This design was run with modified .lib files in place of the original ASAP7 PDK's. Gate delays, capacitances and power were changed (see the excerpt below), so these are not the results of the original ASAP7. The PDK's .lef, .gds and wire RC files are unchanged.

`src/rtl/mul_share_arbiter.sv`:
```
// mul_share_arbiter: round-robin sharing of one pipelined 8x8 multiplier among NREQ requesters
module mul_share_arbiter #(
  parameter int NREQ = 4,
  parameter int MUL_LATENCY = 2,
  parameter int CNT_W = 16,
  localparam int IDW = NREQ > 1 ? $clog2(NREQ) : 1
) (
  input  logic              clk,
  input  logic              rst_n,
  input  logic              pause,
  input  logic [NREQ-1:0]   req_valid,
  output logic [NREQ-1:0]   req_ready,
  input  logic [8*NREQ-1:0] req_a,
  input  logic [8*NREQ-1:0] req_b,
  output logic [7:0]        mul_a,
  output logic [7:0]        mul_b,
  input  logic [15:0]       mul_p,
  output logic              resp_valid,
  output logic [IDW-1:0]    resp_id,
  output logic [15:0]       resp_p,
  output logic              busy,
  output logic [CNT_W-1:0]  op_count
);
  logic [IDW-1:0] ptr_q, ptr_d, g, idx;
  logic hit;
  logic [MUL_LATENCY-1:0] vld_q;
  logic [IDW-1:0] id_q [MUL_LATENCY];
  logic resp_valid_q;
  logic [IDW-1:0] resp_id_q;
  logic [15:0] resp_p_q;
  logic [CNT_W-1:0] cnt_q;
  always_comb begin
    hit = 1'b0;
    g = '0;
    idx = '0;
    for (int k = 0; k < NREQ; k++) begin
      idx = IDW'((int'(ptr_q) + k) % NREQ);
      if (!hit && !pause && req_valid[idx]) begin
        hit = 1'b1;
        g = idx;
      end
    end
  end
  assign req_ready = hit ? NREQ'(1) << g : '0;
  assign mul_a = hit ? req_a[{g, 3'b000} +: 8] : 8'd0;
  assign mul_b = hit ? req_b[{g, 3'b000} +: 8] : 8'd0;
  assign ptr_d = hit ? (g == IDW'(NREQ - 1) ? '0 : g + 1'b1) : ptr_q;
  // tag tail lines up with mul_p; the response register adds one more stage
  always_ff @(posedge clk or negedge rst_n) begin
    if (!rst_n) begin
      ptr_q <= '0;
      vld_q <= '0;
      for (int i = 0; i < MUL_LATENCY; i++) id_q[i] <= '0;
      resp_valid_q <= 1'b0;
      resp_id_q <= '0;
      resp_p_q <= '0;
      cnt_q <= '0;
    end else begin
      ptr_q <= ptr_d;
      vld_q[0] <= hit;
      id_q[0] <= g;
      for (int i = 1; i < MUL_LATENCY; i++) begin
        vld_q[i] <= vld_q[i-1];
        id_q[i] <= id_q[i-1];
      end
      resp_valid_q <= vld_q[MUL_LATENCY-1];
      resp_id_q <= id_q[MUL_LATENCY-1];
      if (vld_q[MUL_LATENCY-1]) resp_p_q <= mul_p;
      if (vld_q[MUL_LATENCY-1] && cnt_q != '1) cnt_q <= cnt_q + 1'b1;
    end
  end
  assign resp_valid = resp_valid_q;
  assign resp_id = resp_id_q;
  assign resp_p = resp_p_q;
  assign op_count = cnt_q;
  assign busy = |req_valid | |vld_q | resp_valid_q;
endmodule
```
`config.mk`:
```
export PLATFORM = asap7
export DESIGN_NAME = mul_share_arbiter
export DESIGN_NICKNAME = d
export VERILOG_FILES = /design/src/rtl/mul_share_arbiter.sv
export SDC_FILE = /design/constraint.sdc
export NUM_CORES = 1
export LEC_CHECK = 0
export ABC_AREA = 1
export BUFFER_PORTS_ARGS = -buffer_cell BUFx2_ASAP7_75t_R
export CORE_MARGIN = 1
export CORE_UTILIZATION = 41
export CORNER = TC
export CTS_BUF_LIST = BUFx8_ASAP7_75t_R
export CTS_CLUSTER_SIZE = 16
export DETAILED_ROUTE_END_ITERATION = 10
export PLACE_DENSITY = 0.65
export SKIP_LAST_GASP = 1
export SLEW_MARGIN = 25
export SYNTH_ARGS = -nofsm -noshare
export SYNTH_HDL_FRONTEND = slang
export SYNTH_SLANG_ARGS = --single-unit
export TC_NLDM_LIB_FILES = /design/modified/asap7sc7p5t_AO_RVT_TT_nldm_211120.lib /design/modified/asap7sc7p5t_INVBUF_RVT_TT_nldm_220122.lib /design/modified/asap7sc7p5t_OA_RVT_TT_nldm_211120.lib /design/modified/asap7sc7p5t_SIMPLE_RVT_TT_nldm_211120.lib /design/modified/asap7sc7p5t_SEQ_RVT_TT_nldm_220123.lib
```
`constraint.sdc`:
```
# times in ps, capacitances in fF
create_clock -name clk -period 335 [get_ports clk]
set_clock_uncertainty 20 [all_clocks]
set_input_delay 33.5 -clock clk [delete_from_list [all_inputs] [get_ports clk]]
set_output_delay 33.5 -clock clk [all_outputs]
set_load 1 [all_outputs]
```
`asap7_excerpts/config.mk`:
```
# From asap7/config.mk (excerpt)
# A value set with ?= is a default, which the design's own settings replace.
export DONT_USE_CELLS          = *x1p*_ASAP7* *xp*_ASAP7*
export DONT_USE_CELLS          += SDF* ICG*
export PLACE_DENSITY ?= 0.60
export MIN_ROUTING_LAYER       ?= M2
export MIN_CLK_ROUTING_LAYER   ?= M4
export MAX_ROUTING_LAYER       ?= M7
```
`asap7_excerpts/tech.lef`:
```
# From asap7/lef/asap7_tech_1x_201209.lef (excerpt)
LAYER M1
  TYPE ROUTING ;
  DIRECTION VERTICAL ;
  PITCH 0.036 ;
  WIDTH 0.018 ;
END M1
LAYER M2
  TYPE ROUTING ;
  DIRECTION HORIZONTAL ;
  WIDTH 0.018 ;
  PITCH 0.045 0.036 ;
END M2
LAYER M3
  TYPE ROUTING ;
  DIRECTION VERTICAL ;
  PITCH 0.036 ;
  WIDTH 0.018 ;
END M3
LAYER M4
  TYPE ROUTING ;
  DIRECTION HORIZONTAL ;
  PITCH 0.048 ;
  WIDTH 0.024 ;
END M4
LAYER M5
  TYPE ROUTING ;
  DIRECTION VERTICAL ;
  PITCH 0.048 ;
  WIDTH 0.024 ;
END M5
LAYER M6
  TYPE ROUTING ;
  DIRECTION HORIZONTAL ;
  PITCH 0.064 ;
  WIDTH 0.032 ;
END M6
LAYER M7
  TYPE ROUTING ;
  DIRECTION VERTICAL ;
  PITCH 0.064 ;
  WIDTH 0.032 ;
  TYPE ROUTING ;
  DIRECTION VERTICAL ;
END M7
# From asap7/lef/asap7sc7p5t_28_R_1x_220121a.lef (excerpt)
SITE asap7sc7p5t
  CLASS CORE ;
  SIZE 0.054 BY 0.270 ;
END asap7sc7p5t
```
`asap7_excerpts/setRC.tcl`:
```
# From asap7/setRC.tcl (excerpt)
# kohm/um and fF/um, for estimates until the routed wires are extracted.
set_layer_rc -layer M2 -resistance 4.62311E-02 -capacitance 1.84542E-01
set_layer_rc -layer M3 -resistance 3.63251E-02 -capacitance 1.53955E-01
set_layer_rc -layer M4 -resistance 2.03083E-02 -capacitance 1.89434E-01
set_layer_rc -layer M5 -resistance 1.93005E-02 -capacitance 1.71593E-01
set_layer_rc -layer M6 -resistance 1.18619E-02 -capacitance 1.76146E-01
set_layer_rc -layer M7 -resistance 1.25311E-02 -capacitance 1.47030E-01
set_wire_rc -signal -resistance 3.23151E-02 -capacitance 1.73323E-01
set_wire_rc -clock -resistance 5.13971E-02 -capacitance 1.44549E-01
```
`asap7_excerpts/modified/cells.lib`:
```
/* Modified .lib (not the original ASAP7 values) */
/* An excerpt, not the whole library; the values are the modified ones that the flow read. Cells:
   for some kinds of gate, the type with the most instances after synthesis of the first run. Some
   cells of the worst setup path after synthesis of the first run are included. Some of that path's
   arcs have their delay table, with only the index points near the path's slews and loads. Where
   several tables fit an arc's edges, the slowest sets its delay; tables that set no delay on this
   path are left out. Further tables are examples, with their first few index points only. Units and
   nominal conditions, the same in each file, are given once. Other cells, attributes and tables are
   omitted. */
/* /design/modified/asap7sc7p5t_AO_RVT_TT_nldm_211120.lib (modified) */
library (asap7sc7p5t_AO_RVT_TT_nldm_211120) {
  delay_model : table_lookup;
  capacitive_load_unit (1,ff);
  leakage_power_unit : "1pW";
  time_unit : "1ps";
  voltage_unit : "1V";
  input_threshold_pct_fall : 50;
  input_threshold_pct_rise : 50;
  nom_voltage : 0.7;
  output_threshold_pct_fall : 50;
  output_threshold_pct_rise : 50;
  slew_lower_threshold_pct_fall : 10;
  slew_lower_threshold_pct_rise : 10;
  slew_upper_threshold_pct_fall : 90;
  slew_upper_threshold_pct_rise : 90;
  lu_table_template (delay_template_7x7_x1) {
    variable_1 : input_net_transition;
    variable_2 : total_output_net_capacitance;
  }
  cell (AO21x1_ASAP7_75t_R) {
    area : 0.08748;
    leakage_power () {
      value : 48.5332;
    }
    pin (Y) {
      direction : output;
      function : "(A1 * A2) + (B)";
      max_capacitance : 46.08;
    }
    pin (A1) {
      direction : input;
      capacitance : 0.556025;
    }
    pin (A2) {
      direction : input;
      capacitance : 0.57002;
    }
    pin (B) {
      direction : input;
      capacitance : 0.570737;
    }
  }
  cell (AOI21x1_ASAP7_75t_R) {
    area : 0.11664;
    pin (Y) {
      direction : output;
      function : "(!A1 * !B) + (!A2 * !B)";
      max_capacitance : 23.04;
      timing () {
        related_pin : "A1";
        timing_sense : negative_unate;
        timing_type : combinational;
        cell_fall (delay_template_7x7_x1) {
          index_1 ("10, 20, 40");
          index_2 ("0.36, 0.72, 1.44");
          values ( \
            "8.75628, 9.88248, 12.0297", \
            "11.2137, 12.6757, 15.3226", \
            "14.3692, 16.4012, 19.9636" \
          );
        }
      }
    }
    pin (A1) {
      direction : input;
      capacitance : 1.11252;
    }
    pin (A2) {
      direction : input;
      capacitance : 0.963289;
    }
    pin (B) {
      direction : input;
      capacitance : 1.13437;
    }
  }
}
/* /design/modified/asap7sc7p5t_INVBUF_RVT_TT_nldm_220122.lib (modified) */
library (asap7sc7p5t_INVBUF_RVT_TT_nldm_211120) {
  lu_table_template (delay_template_7x7_x1) {
    variable_1 : input_net_transition;
    variable_2 : total_output_net_capacitance;
  }
  cell (BUFx12f_ASAP7_75t_R) {
    area : 0.26244;
    pin (Y) {
      direction : output;
      function : "A";
      max_capacitance : 368.64;
      timing () {
        related_pin : "A";
        timing_sense : positive_unate;
        timing_type : combinational;
        cell_fall (delay_template_7x7_x1) {
          index_1 ("10, 20, 40, 80");
          index_2 ("5.76, 11.52, 23.04");
          values ( \
            "15.9468, 18.0297, 21.5119", \
            "19.0278, 21.103, 24.5611", \
            "24.2781, 26.4219, 29.9755", \
            "31.4671, 33.7859, 37.4994" \
          );
        }
      }
    }
    pin (A) {
      direction : input;
      capacitance : 2.17888;
    }
  }
  cell (BUFx3_ASAP7_75t_R) {
    area : 0.08748;
    leakage_power () {
      value : 87.9935;
    }
    pin (Y) {
      direction : output;
      function : "A";
      max_capacitance : 92.16;
    }
    pin (A) {
      direction : input;
      capacitance : 0.585519;
    }
  }
  cell (INVx1_ASAP7_75t_R) {
    area : 0.04374;
    leakage_power () {
      value : 30.1837;
    }
    pin (Y) {
      direction : output;
      function : "!A";
      max_capacitance : 46.08;
    }
    pin (A) {
      direction : input;
      capacitance : 0.68812;
    }
  }
  cell (INVx3_ASAP7_75t_R) {
    area : 0.0729;
    pin (Y) {
      direction : output;
      function : "!A";
      max_capacitance : 92.16;
      timing () {
        related_pin : "A";
        timing_sense : negative_unate;
        timing_type : combinational;
        cell_rise (delay_template_7x7_x1) {
          index_1 ("20, 40");
          index_2 ("1.44, 2.88");
          values ( \
            "7.60222, 9.8383", \
            "10.1175, 13.3244" \
          );
        }
      }
    }
    pin (A) {
      direction : input;
      capacitance : 1.96121;
    }
  }
}
/* /design/modified/asap7sc7p5t_OA_RVT_TT_nldm_211120.lib (modified) */
library (asap7sc7p5t_OA_RVT_TT_nldm_211120) {
  lu_table_template (delay_template_7x7_x1) {
    variable_1 : input_net_transition;
    variable_2 : total_output_net_capacitance;
  }
  power_lut_template (power_template_7x7_x1) {
    variable_1 : input_transition_time;
    variable_2 : total_output_net_capacitance;
  }
  cell (OAI21x1_ASAP7_75t_R) {
    area : 0.11664;
    leakage_power () {
      value : 77.0468;
    }
    pin (Y) {
      direction : output;
      function : "(!A1 * !A2) + (!B)";
      max_capacitance : 46.08;
      timing () {
        related_pin : "B";
        timing_sense : negative_unate;
        timing_type : combinational;
        when : "(!A1 * A2)";
        cell_fall (delay_template_7x7_x1) {
          index_1 ("10, 20, 40, 80");
          index_2 ("0.72, 1.44, 2.88");
          values ( \
            "7.45971, 9.0307, 12.2374", \
            "9.43768, 11.4048, 14.7235", \
            "12.1437, 14.7771, 19.0475", \
            "15.6966, 19.2586, 25.0666" \
          );
        }
      }
      internal_power () {
        related_pin : "B";
        when : "(!A1 * A2)";
        rise_power (power_template_7x7_x1) {
          index_1 ("5, 10");
          index_2 ("0.72, 1.44");
          values ( \
            "0.367217, 0.371161", \
            "0.356521, 0.363664" \
          );
        }
      }
    }
    pin (A1) {
      direction : input;
      capacitance : 1.07903;
    }
    pin (A2) {
      direction : input;
      capacitance : 0.923922;
    }
    pin (B) {
      direction : input;
      capacitance : 1.21317;
    }
  }
}
/* /design/modified/asap7sc7p5t_SIMPLE_RVT_TT_nldm_211120.lib (modified) */
library (asap7sc7p5t_SIMPLE_RVT_TT_nldm_211120) {
  lu_table_template (delay_template_7x7_x1) {
    variable_1 : input_net_transition;
    variable_2 : total_output_net_capacitance;
  }
  power_lut_template (power_template_7x7_x1) {
    variable_1 : input_transition_time;
    variable_2 : total_output_net_capacitance;
  }
  cell (AND2x2_ASAP7_75t_R) {
    area : 0.08748;
    leakage_power () {
      value : 64.408;
    }
    pin (Y) {
      direction : output;
      function : "(A * B)";
      max_capacitance : 92.16;
    }
    pin (A) {
      direction : input;
      capacitance : 0.425327;
    }
    pin (B) {
      direction : input;
      capacitance : 0.463163;
    }
  }
  cell (AND3x2_ASAP7_75t_R) {
    area : 0.10206;
    pin (Y) {
      direction : output;
      function : "(A * B * C)";
      max_capacitance : 92.16;
      timing () {
        related_pin : "A";
        timing_sense : positive_unate;
        timing_type : combinational;
        cell_rise (delay_template_7x7_x1) {
          index_1 ("10, 20");
          index_2 ("1.44, 2.88");
          values ( \
            "26.247, 30.2832", \
            "28.8959, 32.8111" \
          );
        }
      }
    }
    pin (A) {
      direction : input;
      capacitance : 0.519603;
    }
    pin (B) {
      direction : input;
      capacitance : 0.484708;
    }
    pin (C) {
      direction : input;
      capacitance : 0.51402;
    }
  }
  cell (NAND2x1_ASAP7_75t_R) {
    area : 0.08748;
    leakage_power () {
      value : 48.3548;
    }
    pin (Y) {
      direction : output;
      function : "(!A) + (!B)";
      max_capacitance : 46.08;
      internal_power () {
        related_pin : "B";
        rise_power (power_template_7x7_x1) {
          index_1 ("5, 10, 20");
          index_2 ("0.72, 1.44");
          values ( \
            "0.211346, 0.219753", \
            "0.203031, 0.209618", \
            "0.194806, 0.199818" \
          );
        }
      }
    }
    pin (A) {
      direction : input;
      capacitance : 1.25753;
    }
    pin (B) {
      direction : input;
      capacitance : 1.25772;
    }
  }
  cell (NAND3x1_ASAP7_75t_R) {
    area : 0.16038;
    pin (Y) {
      direction : output;
      function : "(!A) + (!B) + (!C)";
      max_capacitance : 46.08;
      timing () {
        related_pin : "A";
        timing_sense : negative_unate;
        timing_type : combinational;
        cell_fall (delay_template_7x7_x1) {
          index_1 ("20, 40");
          index_2 ("2.88, 5.76");
          values ( \
            "11.212, 16.2747", \
            "14.3869, 20.3089" \
          );
        }
      }
    }
    pin (A) {
      direction : input;
      capacitance : 1.64285;
    }
    pin (B) {
      direction : input;
      capacitance : 1.60062;
    }
    pin (C) {
      direction : input;
      capacitance : 1.53416;
    }
  }
  cell (NOR2x1_ASAP7_75t_R) {
    area : 0.08748;
    leakage_power () {
      value : 58.2646;
    }
    pin (Y) {
      direction : output;
      function : "(!A * !B)";
      max_capacitance : 46.08;
    }
    pin (A) {
      direction : input;
      capacitance : 1.01137;
    }
    pin (B) {
      direction : input;
      capacitance : 1.02735;
    }
  }
  cell (NOR2x2_ASAP7_75t_R) {
    area : 0.1458;
    pin (Y) {
      direction : output;
      function : "(!A * !B)";
      max_capacitance : 92.16;
      timing () {
        related_pin : "B";
        timing_sense : negative_unate;
        timing_type : combinational;
        cell_fall (delay_template_7x7_x1) {
          index_1 ("10, 20, 40");
          index_2 ("1.44, 2.88, 5.76");
          values ( \
            "8.53189, 10.8155, 15.3454", \
            "10.9775, 13.8989, 18.6154", \
            "14.3388, 18.3596, 24.4988" \
          );
        }
      }
    }
    pin (A) {
      direction : input;
      capacitance : 1.9501;
    }
    pin (B) {
      direction : input;
      capacitance : 2.07134;
    }
  }
  cell (OR2x2_ASAP7_75t_R) {
    area : 0.08748;
    leakage_power () {
      value : 67.5837;
    }
    pin (Y) {
      direction : output;
      function : "(A) + (B)";
      max_capacitance : 92.16;
      timing () {
        related_pin : "A";
        timing_sense : positive_unate;
        timing_type : combinational;
        cell_rise (delay_template_7x7_x1) {
          index_1 ("5, 10, 20");
          index_2 ("1.44, 2.88");
          values ( \
            "19.8115, 23.424", \
            "21.7005, 25.3301", \
            "25.3062, 28.8889" \
          );
        }
      }
    }
    pin (A) {
      direction : input;
      capacitance : 0.628329;
    }
    pin (B) {
      direction : input;
      capacitance : 0.645747;
    }
  }
  cell (TIEHIx1_ASAP7_75t_R) {
    area : 0.04374;
    leakage_power () {
      value : 0.499795;
    }
    pin (H) {
      direction : output;
      function : "1";
    }
  }
  cell (XOR2x1_ASAP7_75t_R) {
    area : 0.17496;
    pin (Y) {
      direction : output;
      function : "(A * !B) + (!A * B)";
      max_capacitance : 46.08;
      timing () {
        related_pin : "A";
        timing_sense : positive_unate;
        timing_type : combinational;
        when : "!B";
        cell_rise (delay_template_7x7_x1) {
          index_1 ("10, 20");
          index_2 ("2.88, 5.76");
          values ( \
            "20.3533, 28.6739", \
            "22.6628, 30.9962" \
          );
        }
      }
    }
    pin (A) {
      direction : input;
      capacitance : 1.519;
    }
    pin (B) {
      direction : input;
      capacitance : 1.52258;
    }
  }
  cell (XOR2x2_ASAP7_75t_R) {
    area : 0.16038;
    leakage_power () {
      value : 150.756;
    }
    pin (Y) {
      direction : output;
      function : "(A * !B) + (!A * B)";
      max_capacitance : 92.16;
    }
    pin (A) {
      direction : input;
      capacitance : 0.920837;
    }
    pin (B) {
      direction : input;
      capacitance : 0.972031;
    }
  }
}
/* /design/modified/asap7sc7p5t_SEQ_RVT_TT_nldm_220123.lib (modified) */
library (asap7sc7p5t_SEQ_RVT_TT_nldm_220123) {
  lu_table_template (delay_template_7x7) {
    variable_1 : input_net_transition;
    variable_2 : total_output_net_capacitance;
  }
  power_lut_template (passive_power_template_7x1) {
    variable_1 : input_transition_time;
  }
  cell (DFFASRHQNx1_ASAP7_75t_R) {
    area : 0.37908;
    leakage_power () {
      value : 170.247;
    }
    pin (QN) {
      direction : output;
      function : "IQN";
      max_capacitance : 46.08;
      timing () {
        related_pin : "CLK";
        timing_sense : non_unate;
        timing_type : rising_edge;
        cell_rise (delay_template_7x7) {
          index_1 ("5, 10");
          index_2 ("0.72, 1.44, 2.88");
          values ( \
            "47.1831, 51.9548, 59.8015", \
            "48.7698, 53.54, 61.392" \
          );
        }
      }
    }
    pin (CLK) {
      direction : input;
      capacitance : 0.481415;
      internal_power () {
        when : "(!D * !RESETN * !SETN * !QN)";
        rise_power (passive_power_template_7x1) {
          index_1 ("5, 10");
          values ( \
            "0.38183, 0.377674" \
          );
        }
      }
    }
    pin (D) {
      direction : input;
      capacitance : 0.584146;
    }
    pin (RESETN) {
      direction : input;
      capacitance : 0.769382;
    }
    pin (SETN) {
      direction : input;
      capacitance : 1.12263;
    }
    ff (IQN,IQNN) {
      clear : "!SETN";
      clocked_on : "CLK";
      next_state : "!D";
      preset : "!RESETN";
    }
  }
}
```
The following results are with the modified .lib, not the original.
The excerpt's cells in the synthesized netlist of the first run
- cells by type (library cell ; number ; area (um^2)):
    NAND2x1 ; 104 ; 9.098
    INVx1 ; 55 ; 2.406
    NAND3x1 ; 54 ; 8.661
    DFFASRHQNx1 ; 43 ; 16.300
    OAI21x1 ; 42 ; 4.899
    NOR2x1 ; 31 ; 2.712
    AO21x1 ; 20 ; 1.750
    AOI21x1 ; 16 ; 1.866
    XOR2x2 ; 14 ; 2.245
    BUFx3 ; 11 ; 0.962
    BUFx12f ; 4 ; 1.050
    AND2x2 ; 4 ; 0.350
    NOR2x2 ; 2 ; 0.292
    OR2x2 ; 2 ; 0.175
    INVx3 ; 2 ; 0.146
    XOR2x1 ; 1 ; 0.175
    AND3x2 ; 1 ; 0.102
    TIEHIx1 ; 1 ; 0.044
    types not in the excerpt (9) ; 23 ; 2.216
    all cells ; 430 ; 55.448

Slew, load and delay along the worst setup path after synthesis of the first run
OpenSTA, ideal clock, no wires.
- path kind: flip-flop to output port
- launch clock arrival: 0.0 ps
- arcs (library cell ; arc ; edges ; input slew (ps) ; fanout ; load (fF) ; arc delay (ps)):
    DFFASRHQNx1 ; CLK->QN ; rise->rise ; 0.0 ; 1 ; 1.12 ; 48.2
    BUFx6f ; A->Y ; rise->rise ; 21.2 ; 4 ; 5.44 ; 19.5
    BUFx12f ; A->Y ; rise->rise ; 11.0 ; 10 ; 11.73 ; 17.6
    XOR2x1 ; A->Y ; rise->rise ; 12.5 ; 4 ; 4.76 ; 26.4
    OAI21x1 ; B->Y ; rise->fall ; 35.3 ; 1 ; 1.53 ; 14.3
    NAND3x1 ; B->Y ; fall->rise ; 16.0 ; 1 ; 1.64 ; 12.6
    NAND3x1 ; A->Y ; rise->fall ; 20.5 ; 3 ; 5.35 ; 15.7
    INVx3 ; A->Y ; fall->rise ; 25.4 ; 3 ; 2.73 ; 10.5
    AND3x2 ; A->Y ; rise->rise ; 11.6 ; 1 ; 2.07 ; 28.4
    NOR2x2 ; B->Y ; rise->fall ; 16.3 ; 2 ; 5.40 ; 16.8
    BUFx12f ; A->Y ; fall->fall ; 23.2 ; 10 ; 12.33 ; 22.2
    BUFx12f ; A->Y ; fall->fall ; 11.4 ; 10 ; 10.67 ; 18.2
    NAND2x1 ; A->Y ; fall->rise ; 10.3 ; 1 ; 1.10 ; 8.7
    AOI21x1 ; A1->Y ; rise->fall ; 10.6 ; 1 ; 1.00 ; 10.9
- data arrival time: 269.9 ps
- data required time: 281.5 ps
- setup slack: 11.6 ps

The following results are with the modified .lib, not the original.
==> metrics.log, run 1 <==
INFO  metric core_area = 131 um^2
INFO  metric grtUsageTotal = 8.07%
INFO  metric fin_ws = -60.8 ps
INFO  metric grt_overflow_total = 0
INFO  metric synth_top_area_share = 29.4%
INFO  metric clock_sinks = 43
INFO  metric detail-route-antenna-nets = 0
INFO  metric final_net_count = 752
INFO  metric ys_warn_count = 1
INFO  metric drt-vias-per-instance = 6.03
INFO  metric route.layer.m2.wl = 467 um
INFO  metric power_density = 26200 nW/um^2
INFO  metric synth.most_common_cell = NAND2x1_ASAP7_75t_R
INFO  metric timing.max_cap.violations = 0
INFO  metric asyncSetResetFlopFracSynth = 100%
INFO  metric clock-root-buffer = BUFx8_ASAP7_75t_R
INFO  metric detail_route.first_pass.iterations = 4
INFO  metric dieArea = 186 um^2
INFO  metric layout-area-overhead-vs-synth = 41.9%
INFO  metric violations_in_the_final_reports = hold timing, setup timing
INFO  metric post_synth_most_frequent_cells = 104 x NAND2x1_ASAP7_75t_R, 55 x INVx1_ASAP7_75t_R, 54 x NAND3x1_ASAP7_75t_R
INFO  metric numPlacedInstances = 704
INFO  metric hold_ws = -1.25 ps
INFO  metric worst_skew_pair.late_latency = 42 ps
INFO  metric worst_slew_pin_slew = 185 ps
INFO  metric synth_top_flop_cell = DFFASRHQNx1_ASAP7_75t_R
INFO  metric cts_htree_levels = 2
INFO  metric grt_start_max_net_pins = 44
INFO  metric floorplan.io_pins = 143
INFO  metric synth.ff_latch_count = 43
INFO  metric global_route_wire_length_before_repair = 1960 um
INFO  metric finalHoldViolCount = 1
INFO  metric pwr-share-comb = 78.0%
INFO  metric setup.reg_to_reg.worst_slack = 14 ps
INFO  metric worstSetupStartpointType = flop
INFO  metric placement.io_buffers = 142
INFO  metric required = 282 ps
INFO  metric achievable-frequency = 2530 MHz
INFO  metric total_of_endpoints_with_negative_setup_slack_in_the_final_report = 20
INFO  metric critical_path_arrival = 342 ps
INFO  metric num-fill-cells = 702
INFO  metric power.leakage = 30.0 nW
INFO  metric synth.distinct_cells = 27
INFO  metric cts_tree = done
INFO  metric power.total = 2.06 mW
INFO  metric critical_path.top_delay_family = buffers and inverters
INFO  metric final.min_clock_period = 396 ps
INFO  metric placedInstanceArea = 70.9 um^2
INFO  metric seq_power_share = 16.4%
INFO  metric wl_m4 = 129 um
INFO  metric ys_top_cells_by_area = DFFASRHQNx1_ASAP7_75t_R 29%, NAND2x1_ASAP7_75t_R 16%, NAND3x1_ASAP7_75t_R 16%
INFO  metric max-vdd-ir-drop = 9040 uV
INFO  metric hp-class = primary input to async pin
INFO  metric drv_slew = 0
INFO  metric detail_route.wl_per_cell = 1.71 um
INFO  metric path_max_fanout = 12
INFO  metric worstPathCellList = BUFx3, XNOR2x2, OAI21x1, BUFx3, NAND3x1, NAND3x1, BUFx3, NOR3x2, BUFx10, OAI21x1, NAND2x1, NAND2x1, AOI21x1, BUFx2
INFO  metric detailedRoute.firstIterationViolations = 86
INFO  metric row_count = 42
INFO  metric worst-path-buf-inv = 5
INFO  metric die_height = 13.6 um
INFO  metric rsz0062_at_grt = true
INFO  metric gp_congestion = 0.581
INFO  metric num_vias = 4523
INFO  metric timing_worst_setup_path_type = flop to output port
INFO  metric internal_power = 1.12 mW
INFO  metric synth.yosys.seq_area_share = 29.4%
INFO  metric outcome = complete, but fails checks
INFO  metric fin_area = 78.7 um^2
INFO  metric first_global_vias = 4391
INFO  metric totalNegativeSetupSlack = -1058 ps
INFO  metric cts.path.max_buffers = 2
INFO  metric combined_area_of_all_synthesized_cells = 55.4 um^2
INFO  metric layout_worst_path_cycle_share = 118%
INFO  metric crit_path_end_kind = output port
INFO  metric clock_pin_slew_of_the_registers_on_the_worst_case_setup_and_hold_paths = 16 ps
INFO  metric dpl_worst_slack = -11.7 ps
INFO  metric stdcell_count = 750
INFO  metric max_slew_margin = 42.0%
INFO  metric crit_path_frequent_cell = BUFx3_ASAP7_75t_R
INFO  metric cpMaxStageDelayCell = DFFASRHQNx1_ASAP7_75t_R
INFO  metric fraction_of_layout_cells_with_a_size_suffix_above_1 = 39.6%
INFO  metric wl = 1290 um
INFO  metric power_switching_share = 45.5%
INFO  metric m3RoutedLength = 607 um
INFO  metric start_util = 42.3%
INFO  metric postSynthAreaPerCell = 0.129 um^2
INFO  metric detailedPlacementHpwl = 989 um
INFO  metric tritoncts.num_buffers = 5
INFO  metric clkPwrFrac = 5.6%
INFO  metric dominant_cell_type_by_area_after_synthesis = DFFASRHQNx1_ASAP7_75t_R
INFO  metric drc = 0
INFO  metric max_incr_delay_on_cp = 68 ps
INFO  metric die_w = 13.6 um
INFO  metric antenna_diode_count = 0
INFO  metric net-switching-power = 0.937 mW
INFO  metric final_util = 60.1%
INFO  metric cell_count_after_synthesis = 430
## power groups by stage
stage / combinational (mW) / clock, mW / sequential, mW
2_1_floorplan: 1.07 / 0 / 0.339
3_3_place_gp: 1.32 / 0 / 0.345
3_5_place_dp: 1.33 / 0 / 0.346
4_1_cts: 1.43 / 0.117 / 0.339
5_1_grt: 1.67 / 0.122 / 0.341
6_report: 1.61 / 0.115 / 0.338
## flip-flops by register name, summed over array words and instances, names as in the netlist
| register | flops |
|---|---|
| ptr_q | 2 |
| vld_q | 2 |
| resp_p | 16 |
| resp_id | 2 |
| op_count | 16 |
| id_q | 4 |
| resp_valid | 1 |
## metal layers
metal	global-route usage, %	vias to the layer above	part of all wire [%]
M7	0	-	0
M6	0	0	0
M5	2.70	0	6.3
M4	2.97	93	10
M3	16.0	274	47
M2	17.7	2395	36
M1	-	1761	-
## final cells by class
class	instances	area, um^2	area share [%]
multi-input combinational	300	35.1	44.6
clock inverter	3	0.262	0.333
timing repair inverter	2	0.248	0.315
sequential	43	16.3	20.7
inverter	59	2.76	3.50
tap	84	2.45	3.11
tie	43	1.88	2.39
timing repair buffer	211	18.9	24.0
clock buffer	5	0.875	1.11
## worst paths after layout
check | startpoint | to | depth (start not counted)
setup / recovery | ptr_q[0]$_DFFE_PN0P_ | mul_a[2] | 14
hold / removal | rst_n | op_count[6]$_DFFE_PN0P_ | 1
setup reg to reg | ptr_q[0]$_DFFE_PN0P_ | ptr_q[1]$_DFFE_PN0P_ | 14
hold reg to reg | id_q[2]$_DFF_PN0_ | id_q[0]$_DFF_PN0_ | 1
max in group asynchronous | rst_n | id_q[2]$_DFF_PN0_ | 1
min in group clk | mul_p[9] | resp_p[9]$_DFFE_PN0P_ | 3
## cells in the final DEF, fill, tap and decap left out, drive strengths merged, types with 2 or more instances in the layout
cell / instances
TIEHI: 43
AND2: 4
XOR2: 15
BUF: 216
OAI21: 42
DFFASRHQN: 43
AO21: 20
OR2: 2
NAND3: 54
NOR3: 2
NOR2: 33
NAND2: 104
INV: 64
AOI21: 16
AND3: 5
## logic make-up after synthesis
kind of cell / after synthesis / share of synthesized area (%)
xor+xnor: 16 / 4.65
buf+inv: 86 / 10.4
compound gates: 78 / 15.4
simple gates: 206 / 40.2
flops: 43 / 29.4
other cells: 1 / 0.0789
## what timing repair did
action | 4_1_cts | 5_1_grt
pin swaps | 1 | 20
hold buffers | 16 | 0
setup endpoints to repair | 20 | 20
endpoints found under the hold margin | 16 | 0
setup buffers | 7 | 8
gates resized for setup | 21 | 36
cloned | 4 | 4
Power figures use the tool's default switching activity.
==> run 2: changes to the inputs <==
- CORE_UTILIZATION: 41 -> 44
- PLACE_DENSITY: 0.65 -> 0.69
The following results are with the modified .lib, not the original.
==> metrics.log, run 2 (synthesis results as in run 1) <==
INFO  metric outcome = complete, but fails checks
INFO  metric violations_in_the_final_reports = hold timing, setup timing
INFO  metric num-fill-cells = 685
INFO  metric drc = 0
INFO  metric drv_slew = 0
INFO  metric timing.max_cap.violations = 0
INFO  metric rr_startpoint = ptr_q[0]$_DFFE_PN0P_
INFO  metric fin_ws = -48.6 ps
INFO  metric hold_ws = -8.81 ps
INFO  metric placement.io_buffers = 142
INFO  metric critical_path.top_delay_family = simple AND/OR/NAND/NOR gates
INFO  metric hp-class = primary input to async pin
INFO  metric max_slew_margin = 37.1%
INFO  metric worst_slew_pin_slew = 201 ps
INFO  metric timing_worst_setup_path_type = flop to output port
INFO  metric power.total = 1.97 mW
INFO  metric cts_tree = done
INFO  metric path_max_fanout = 8
INFO  metric detailedRoute.firstIterationViolations = 32
INFO  metric worstPathCellList = BUFx6f, BUFx12f, XOR2x1, OAI21x1, NAND3x1, NAND3x1, INVx3, AND3x4, NOR2x2, BUFx6f, AND3x1, BUFx3
INFO  metric achievable-frequency = 2610 MHz
INFO  metric core_area = 124 um^2
INFO  metric final_util = 61.9%
INFO  metric detailedPlacementHpwl = 998 um
INFO  metric cts_htree_levels = 2
INFO  metric r2r_end = ptr_q[1]$_DFFE_PN0P_
INFO  metric first_global_vias = 4473
INFO  metric grtUsageTotal = 8.97%
INFO  metric worst_skew_pair.late_latency = 43 ps
INFO  metric floorplan.io_pins = 143
INFO  metric power_density = 25700 nW/um^2
INFO  metric cpMaxStageDelayCell = DFFASRHQNx1_ASAP7_75t_R
INFO  metric clock_sinks = 43
INFO  metric start_util = 44.8%
INFO  metric final_common_cell = BUFx2_ASAP7_75t_R
INFO  metric final.min_clock_period = 384 ps
INFO  metric required = 282 ps
INFO  metric row_count = 41
INFO  metric max_incr_delay_on_cp = 55 ps
INFO  metric totalNegativeSetupSlack = -906 ps
INFO  metric worst-path-buf-inv = 5
INFO  metric detail-route-antenna-nets = 0
INFO  metric fraction_of_layout_cells_with_a_size_suffix_above_1 = 38.9%
INFO  metric drt-vias-per-instance = 6.02
INFO  metric die_w = 13.2 um
INFO  metric gp_congestion = 0.570
INFO  metric wl = 1280 um
INFO  metric global_route_wire_length_before_repair = 2080 um
INFO  metric antenna_diode_count = 0
INFO  metric finalHoldViolCount = 6
INFO  metric reg2reg_depth = 12
INFO  metric critical_path_cell_count = 12
INFO  metric final_net_count = 746
INFO  metric detail_route.wl_per_cell = 1.73 um
INFO  metric setup.reg_to_reg.worst_slack = 23 ps
INFO  metric dieArea = 175 um^2
INFO  metric num_vias = 4469
INFO  metric clock_pin_slew_of_the_registers_on_the_worst_case_setup_and_hold_paths = 17 ps
INFO  metric critical_path_arrival = 330 ps
INFO  metric layout-area-overhead-vs-synth = 38.0%
INFO  metric worstSetupStartpointType = flop
INFO  metric die_height = 13.2 um
INFO  metric clock-root-buffer = BUFx8_ASAP7_75t_R
INFO  metric rsz0062_at_grt = true
INFO  metric power.leakage = 28.8 nW
INFO  metric most-common-layout-cells = 143 x BUFx2_ASAP7_75t_R, 97 x NAND2x1_ASAP7_75t_R, 54 x NAND3x1_ASAP7_75t_R
INFO  metric max-vdd-ir-drop = 12300 uV
INFO  metric cts.path.max_buffers = 2
INFO  metric tritoncts.num_buffers = 5
INFO  metric total_of_endpoints_with_negative_setup_slack_in_the_final_report = 20
INFO  metric crit_path_end_kind = output port
INFO  metric detail_route.first_pass.iterations = 3
INFO  metric grt_start_max_net_pins = 44
INFO  metric layout_worst_path_cycle_share = 114%
INFO  metric grt_overflow_total = 0
[run 2: cell types whose count changed in the layout (fill, tap and decap cells not counted), moves of 3 or more]
cell,delta
BUFx6f_ASAP7_75t_R,+3
NAND2x1_ASAP7_75t_R,-6
NAND3x1_ASAP7_75t_R,+10
NAND2x2_ASAP7_75t_R,+6
BUFx3_ASAP7_75t_R,+4
BUFx12f_ASAP7_75t_R,-5
BUFx2_ASAP7_75t_R,-8
NAND3x2_ASAP7_75t_R,-10
[run 2: repair_timing]
item / CTS / global route
hold endpoints to repair: 16 / 0
hold buffers: 16 / 0
cloned: 7 / 0
resized for setup: 40 / 19
setup buffers: 7 / 3
pin swaps: 11 / 30
endpoints found under the setup margin: 20 / 20
[run 2: worst max-delay path by stage]
stage | from | slack, ps | to
global placement | ptr_q[0]$_DFFE_PN0P_ | 0.8 | mul_a[6]
floorplan | ptr_q[0]$_DFFE_PN0P_ | 12 | mul_a[6]
finish | ptr_q[0]$_DFFE_PN0P_ | -49 | req_ready[0]
CTS | ptr_q[0]$_DFFE_PN0P_ | -47 | mul_b[0]
global route | ptr_q[0]$_DFFE_PN0P_ | -59 | mul_a[3]
detailed placement | ptr_q[0]$_DFFE_PN0P_ | -2 | mul_a[6]
[run 2: where the power goes]
group          switching, mW  total, mW  internal [mW]  leakage [nW]
clock                 0.0564      0.112         0.0558         0.649
sequential            0.0349      0.337          0.302          4.25
combinational          0.813       1.52          0.705          23.9
[run 2: per-stage QoR]
stage	std cells	setup slack, ps	instance area, um^2
floorplan	472	11.6	57.3
global placement	701	0.820	70.6
detailed placement	701	-2.06	70.6
CTS	739	-47.2	75.5
global route	742	-59.3	76.5
finish	742	-48.6	76.5
[run 2: final cells by class]
type | count | area, um^2 | area share [%]
multi-input cells | 300 | 34.2 | 44.7
well taps | 82 | 2.39 | 3.12
clock inverters | 3 | 0.219 | 0.286
clock buffers | 5 | 0.875 | 1.14
inverters | 59 | 2.78 | 3.64
flip-flops and latches | 43 | 16.3 | 21.3
repair buffers | 206 | 17.8 | 23.2
tie cells | 43 | 1.88 | 2.46
repair inverters | 1 | 0.0875 | 0.114
[run 2: routing by layer]
metal | track usage, % | routed length, um | vias to the layer above | share of wire (%)
M7 | 0 | 0 | - | 0
M6 | 0 | 0 | 0 | 0
M5 | 3.64 | 79 | 0 | 6.2
M4 | 3.10 | 125 | 83 | 9.7
M3 | 17.9 | 612 | 271 | 48
M2 | 19.5 | 465 | 2358 | 36
M1 | - | - | 1757 | -
[run 2: worst reg2reg max path, delay by kind of cell, from the launching register on]
kind                   cells  stage delay [ps]
AND/OR/NAND/NOR            5               94
AO/OA/AOI/OAI              2               24
flip-flops                 1               54
XOR/XNOR                   1               27
buffers and inverters      4               78
==> run 3: changes to the inputs <==
- PLACE_DENSITY: 0.69 -> unset
- PLACE_DENSITY_LB_ADDON: unset -> 0.15
The following results are with the modified .lib, not the original.
==> metrics.log, run 3 (synthesis results as in run 1) <==
INFO  metric outcome = complete, but fails checks
INFO  metric violations_in_the_final_reports = setup timing
INFO  metric path_max_fanout = 7
INFO  metric layout_worst_path_cycle_share = 114%
INFO  metric stdcell_count = 747
INFO  metric timing_worst_setup_path_type = flop to output port
INFO  metric crit_path_end_kind = output port
INFO  metric power.leakage = 28.7 nW
INFO  metric antenna_diode_count = 0
INFO  metric cpMaxStageDelayCell = DFFASRHQNx1_ASAP7_75t_R
INFO  metric most-common-layout-cells = 151 x BUFx2_ASAP7_75t_R, 102 x NAND2x1_ASAP7_75t_R, 54 x INVx1_ASAP7_75t_R
INFO  metric worst_setup_path_startpoint = ptr_q[0]$_DFFE_PN0P_
INFO  metric die_w = 13.2 um
INFO  metric start_util = 44.8%
INFO  metric row_count = 41
INFO  metric tritoncts.num_buffers = 5
INFO  metric grtUsageTotal = 8.93%
INFO  metric detailedRoute.firstIterationViolations = 60
INFO  metric drt-vias-per-instance = 5.86
INFO  metric detail_route.first_pass.iterations = 3
INFO  metric max_incr_delay_on_cp = 53 ps
INFO  metric fin_area = 76.5 um^2
INFO  metric timing.max_cap.violations = 0
INFO  metric num_vias = 4374
INFO  metric layout-area-overhead-vs-synth = 37.9%
INFO  metric detail_route.wl_per_cell = 1.69 um
INFO  metric dieArea = 175 um^2
INFO  metric clock-root-buffer = BUFx8_ASAP7_75t_R
INFO  metric num-fill-cells = 715
INFO  metric wl_m4 = 129 um
INFO  metric grt_overflow_total = 0
INFO  metric timing.hold.worst.start = mul_p[7]
INFO  metric global_route_wire_length_before_repair = 2060 um
INFO  metric wl = 1260 um
INFO  metric required = 282 ps
INFO  metric fin_ws = -47.5 ps
INFO  metric detail-route-antenna-nets = 0
INFO  metric power_density = 25700 nW/um^2
INFO  metric cts_tree = done
INFO  metric first_global_vias = 4501
INFO  metric cts.path.max_buffers = 2
INFO  metric clock_sinks = 43
INFO  metric max_slew_margin = 44.7%
INFO  metric max-vdd-ir-drop = 13700 uV
INFO  metric route.layer.m2.wl = 437 um
INFO  metric drc = 0
INFO  metric total_of_endpoints_with_negative_setup_slack_in_the_final_report = 20
INFO  metric placement.io_buffers = 142
INFO  metric clock_pin_slew_of_the_registers_on_the_worst_case_setup_and_hold_paths = 15 ps
INFO  metric final_net_count = 751
INFO  metric floorplan.io_pins = 143
INFO  metric grt_start_max_net_pins = 44
INFO  metric fraction_of_layout_cells_with_a_size_suffix_above_1 = 38.2%
INFO  metric gp_congestion = 0.551
INFO  metric crit_path_frequent_cell = BUFx6f_ASAP7_75t_R
INFO  metric dpl_worst_slack = -2.28 ps
INFO  metric final_common_cell = BUFx2_ASAP7_75t_R
INFO  metric worstSetupStartpointType = flop
INFO  metric cts_htree_levels = 2
INFO  metric detailedPlacementHpwl = 994 um
INFO  metric finalHoldViolCount = 0
INFO  metric final.min_clock_period = 383 ps
INFO  metric die_height = 13.2 um
INFO  metric rsz0062_at_grt = true
INFO  metric critical_path.top_delay_family = buffers and inverters
INFO  metric numPlacedInstances = 705
INFO  metric worstPathCellList = BUFx6f, BUFx6f, XOR2x1, OAI21x1, NAND3x1, NAND3x1, INVx3, AND3x4, NOR2x2, BUFx6f, BUFx12f, NAND2x1, AOI21x1, BUFx2
INFO  metric drv_slew = 0
INFO  metric worst_skew_pair.late_latency = 42 ps
INFO  metric core_area = 124 um^2
INFO  metric critical_path_arrival = 329 ps
INFO  metric achievable-frequency = 2610 MHz
INFO  metric placedInstanceArea = 71.0 um^2
INFO  metric rr_startpoint = ptr_q[0]$_DFFE_PN0P_
INFO  metric m3RoutedLength = 620 um
INFO  metric worst-path-buf-inv = 6
INFO  metric worst_slew_pin_slew = 177 ps
INFO  metric hp-class = primary input to flop
## run 3: cell types whose count changed in the layout (fill, tap and decap cells not counted), moves of 2 or more
cell | before | now
BUFx2_ASAP7_75t_R | 143 | 151
BUFx4f_ASAP7_75t_R | 3 | 1
BUFx6f_ASAP7_75t_R | 19 | 16
INVx1_ASAP7_75t_R | 52 | 54
INVx3_ASAP7_75t_R | 4 | 2
NAND2x1_ASAP7_75t_R | 97 | 102
NAND2x2_ASAP7_75t_R | 7 | 2
## run 3: routing by layer
layer | track usage (%) | part of all wire (%) | vias up
M6 | 0 | 0 | 0
M7 | 0 | 0 | -
M2 | 18.1 | 35 | 2302
M3 | 18.2 | 49 | 233
M1 | - | - | 1767
M4 | 3.78 | 10 | 72
M5 | 3.92 | 6.1 | 0
## run 3: metrics by stage
step,total power [mW],TNS (ps),hold slack [ps],util (%)
detailed placement,1.68,-11.2,22.4,57.4
finish,1.97,-890,5.57,61.8
floorplan,1.41,0,-5.97,-
global placement,1.67,-4.48,21.9,57.4
CTS,1.93,-852,4.59,61.0
global route,2.04,-1105,3.27,61.8
## run 3: worst paths after layout
| path | slack (ps) | depth (start not counted) | to |
|---|---|---|---|
| setup / recovery | -48 | 14 | mul_a[5] |
| hold / removal | 6 | 3 | resp_p[7]$_DFFE_PN0P_ |
| setup reg to reg | 13 | 15 | ptr_q[1]$_DFFE_PN0P_ |
| hold reg to reg | 21 | 1 | resp_id[1]$_DFF_PN0_ |
| max in group asynchronous | 242 | 2 | resp_p[5]$_DFFE_PN0P_ |
| min in group asynchronous | 12 | 2 | op_count[4]$_DFFE_PN0P_ |
## run 3: timing repair
item                                    in CTS  in global routing
hold endpoints to repair                    16                  1
resized for setup                           28                 10
pin swaps                                    3                  0
setup buffers                                8                  4
endpoints found under the setup margin      20                 20
gates cloned                                 4                  2
hold buffers                                16                  1
## run 3: worst register-to-register path: cells and delay by family, from the launching register on
| family | cells | stage delay, ps |
|---|---|---|
| flip-flops | 1 | 53 |
| AND/OR/NAND/NOR | 5 | 77 |
| buffers and inverters | 7 | 108 |
| XOR/XNOR | 1 | 31 |
| AO/OA/AOI/OAI | 2 | 17 |
## run 3: layout make-up
class / instances / area, um^2 / share of cell area (%)
clock buffer: 5 / 0.875 / 1.14
clock inverter: 3 / 0.190 / 0.248
inverter: 59 / 2.78 / 3.64
multi-input combinational: 300 / 33.9 / 44.3
sequential: 43 / 16.3 / 21.3
tap: 82 / 2.39 / 3.13
tie: 43 / 1.88 / 2.46
timing repair buffer: 211 / 18.1 / 23.6
timing repair inverter: 1 / 0.102 / 0.133
## run 3: where the power goes
part / internal (mW) / switching [mW] / total, mW
Sequential: 0.302 / 0.0343 / 0.337
Combinational: 0.719 / 0.803 / 1.52
Clock: 0.0548 / 0.0533 / 0.108
Total: 1.08 / 0.890 / 1.97
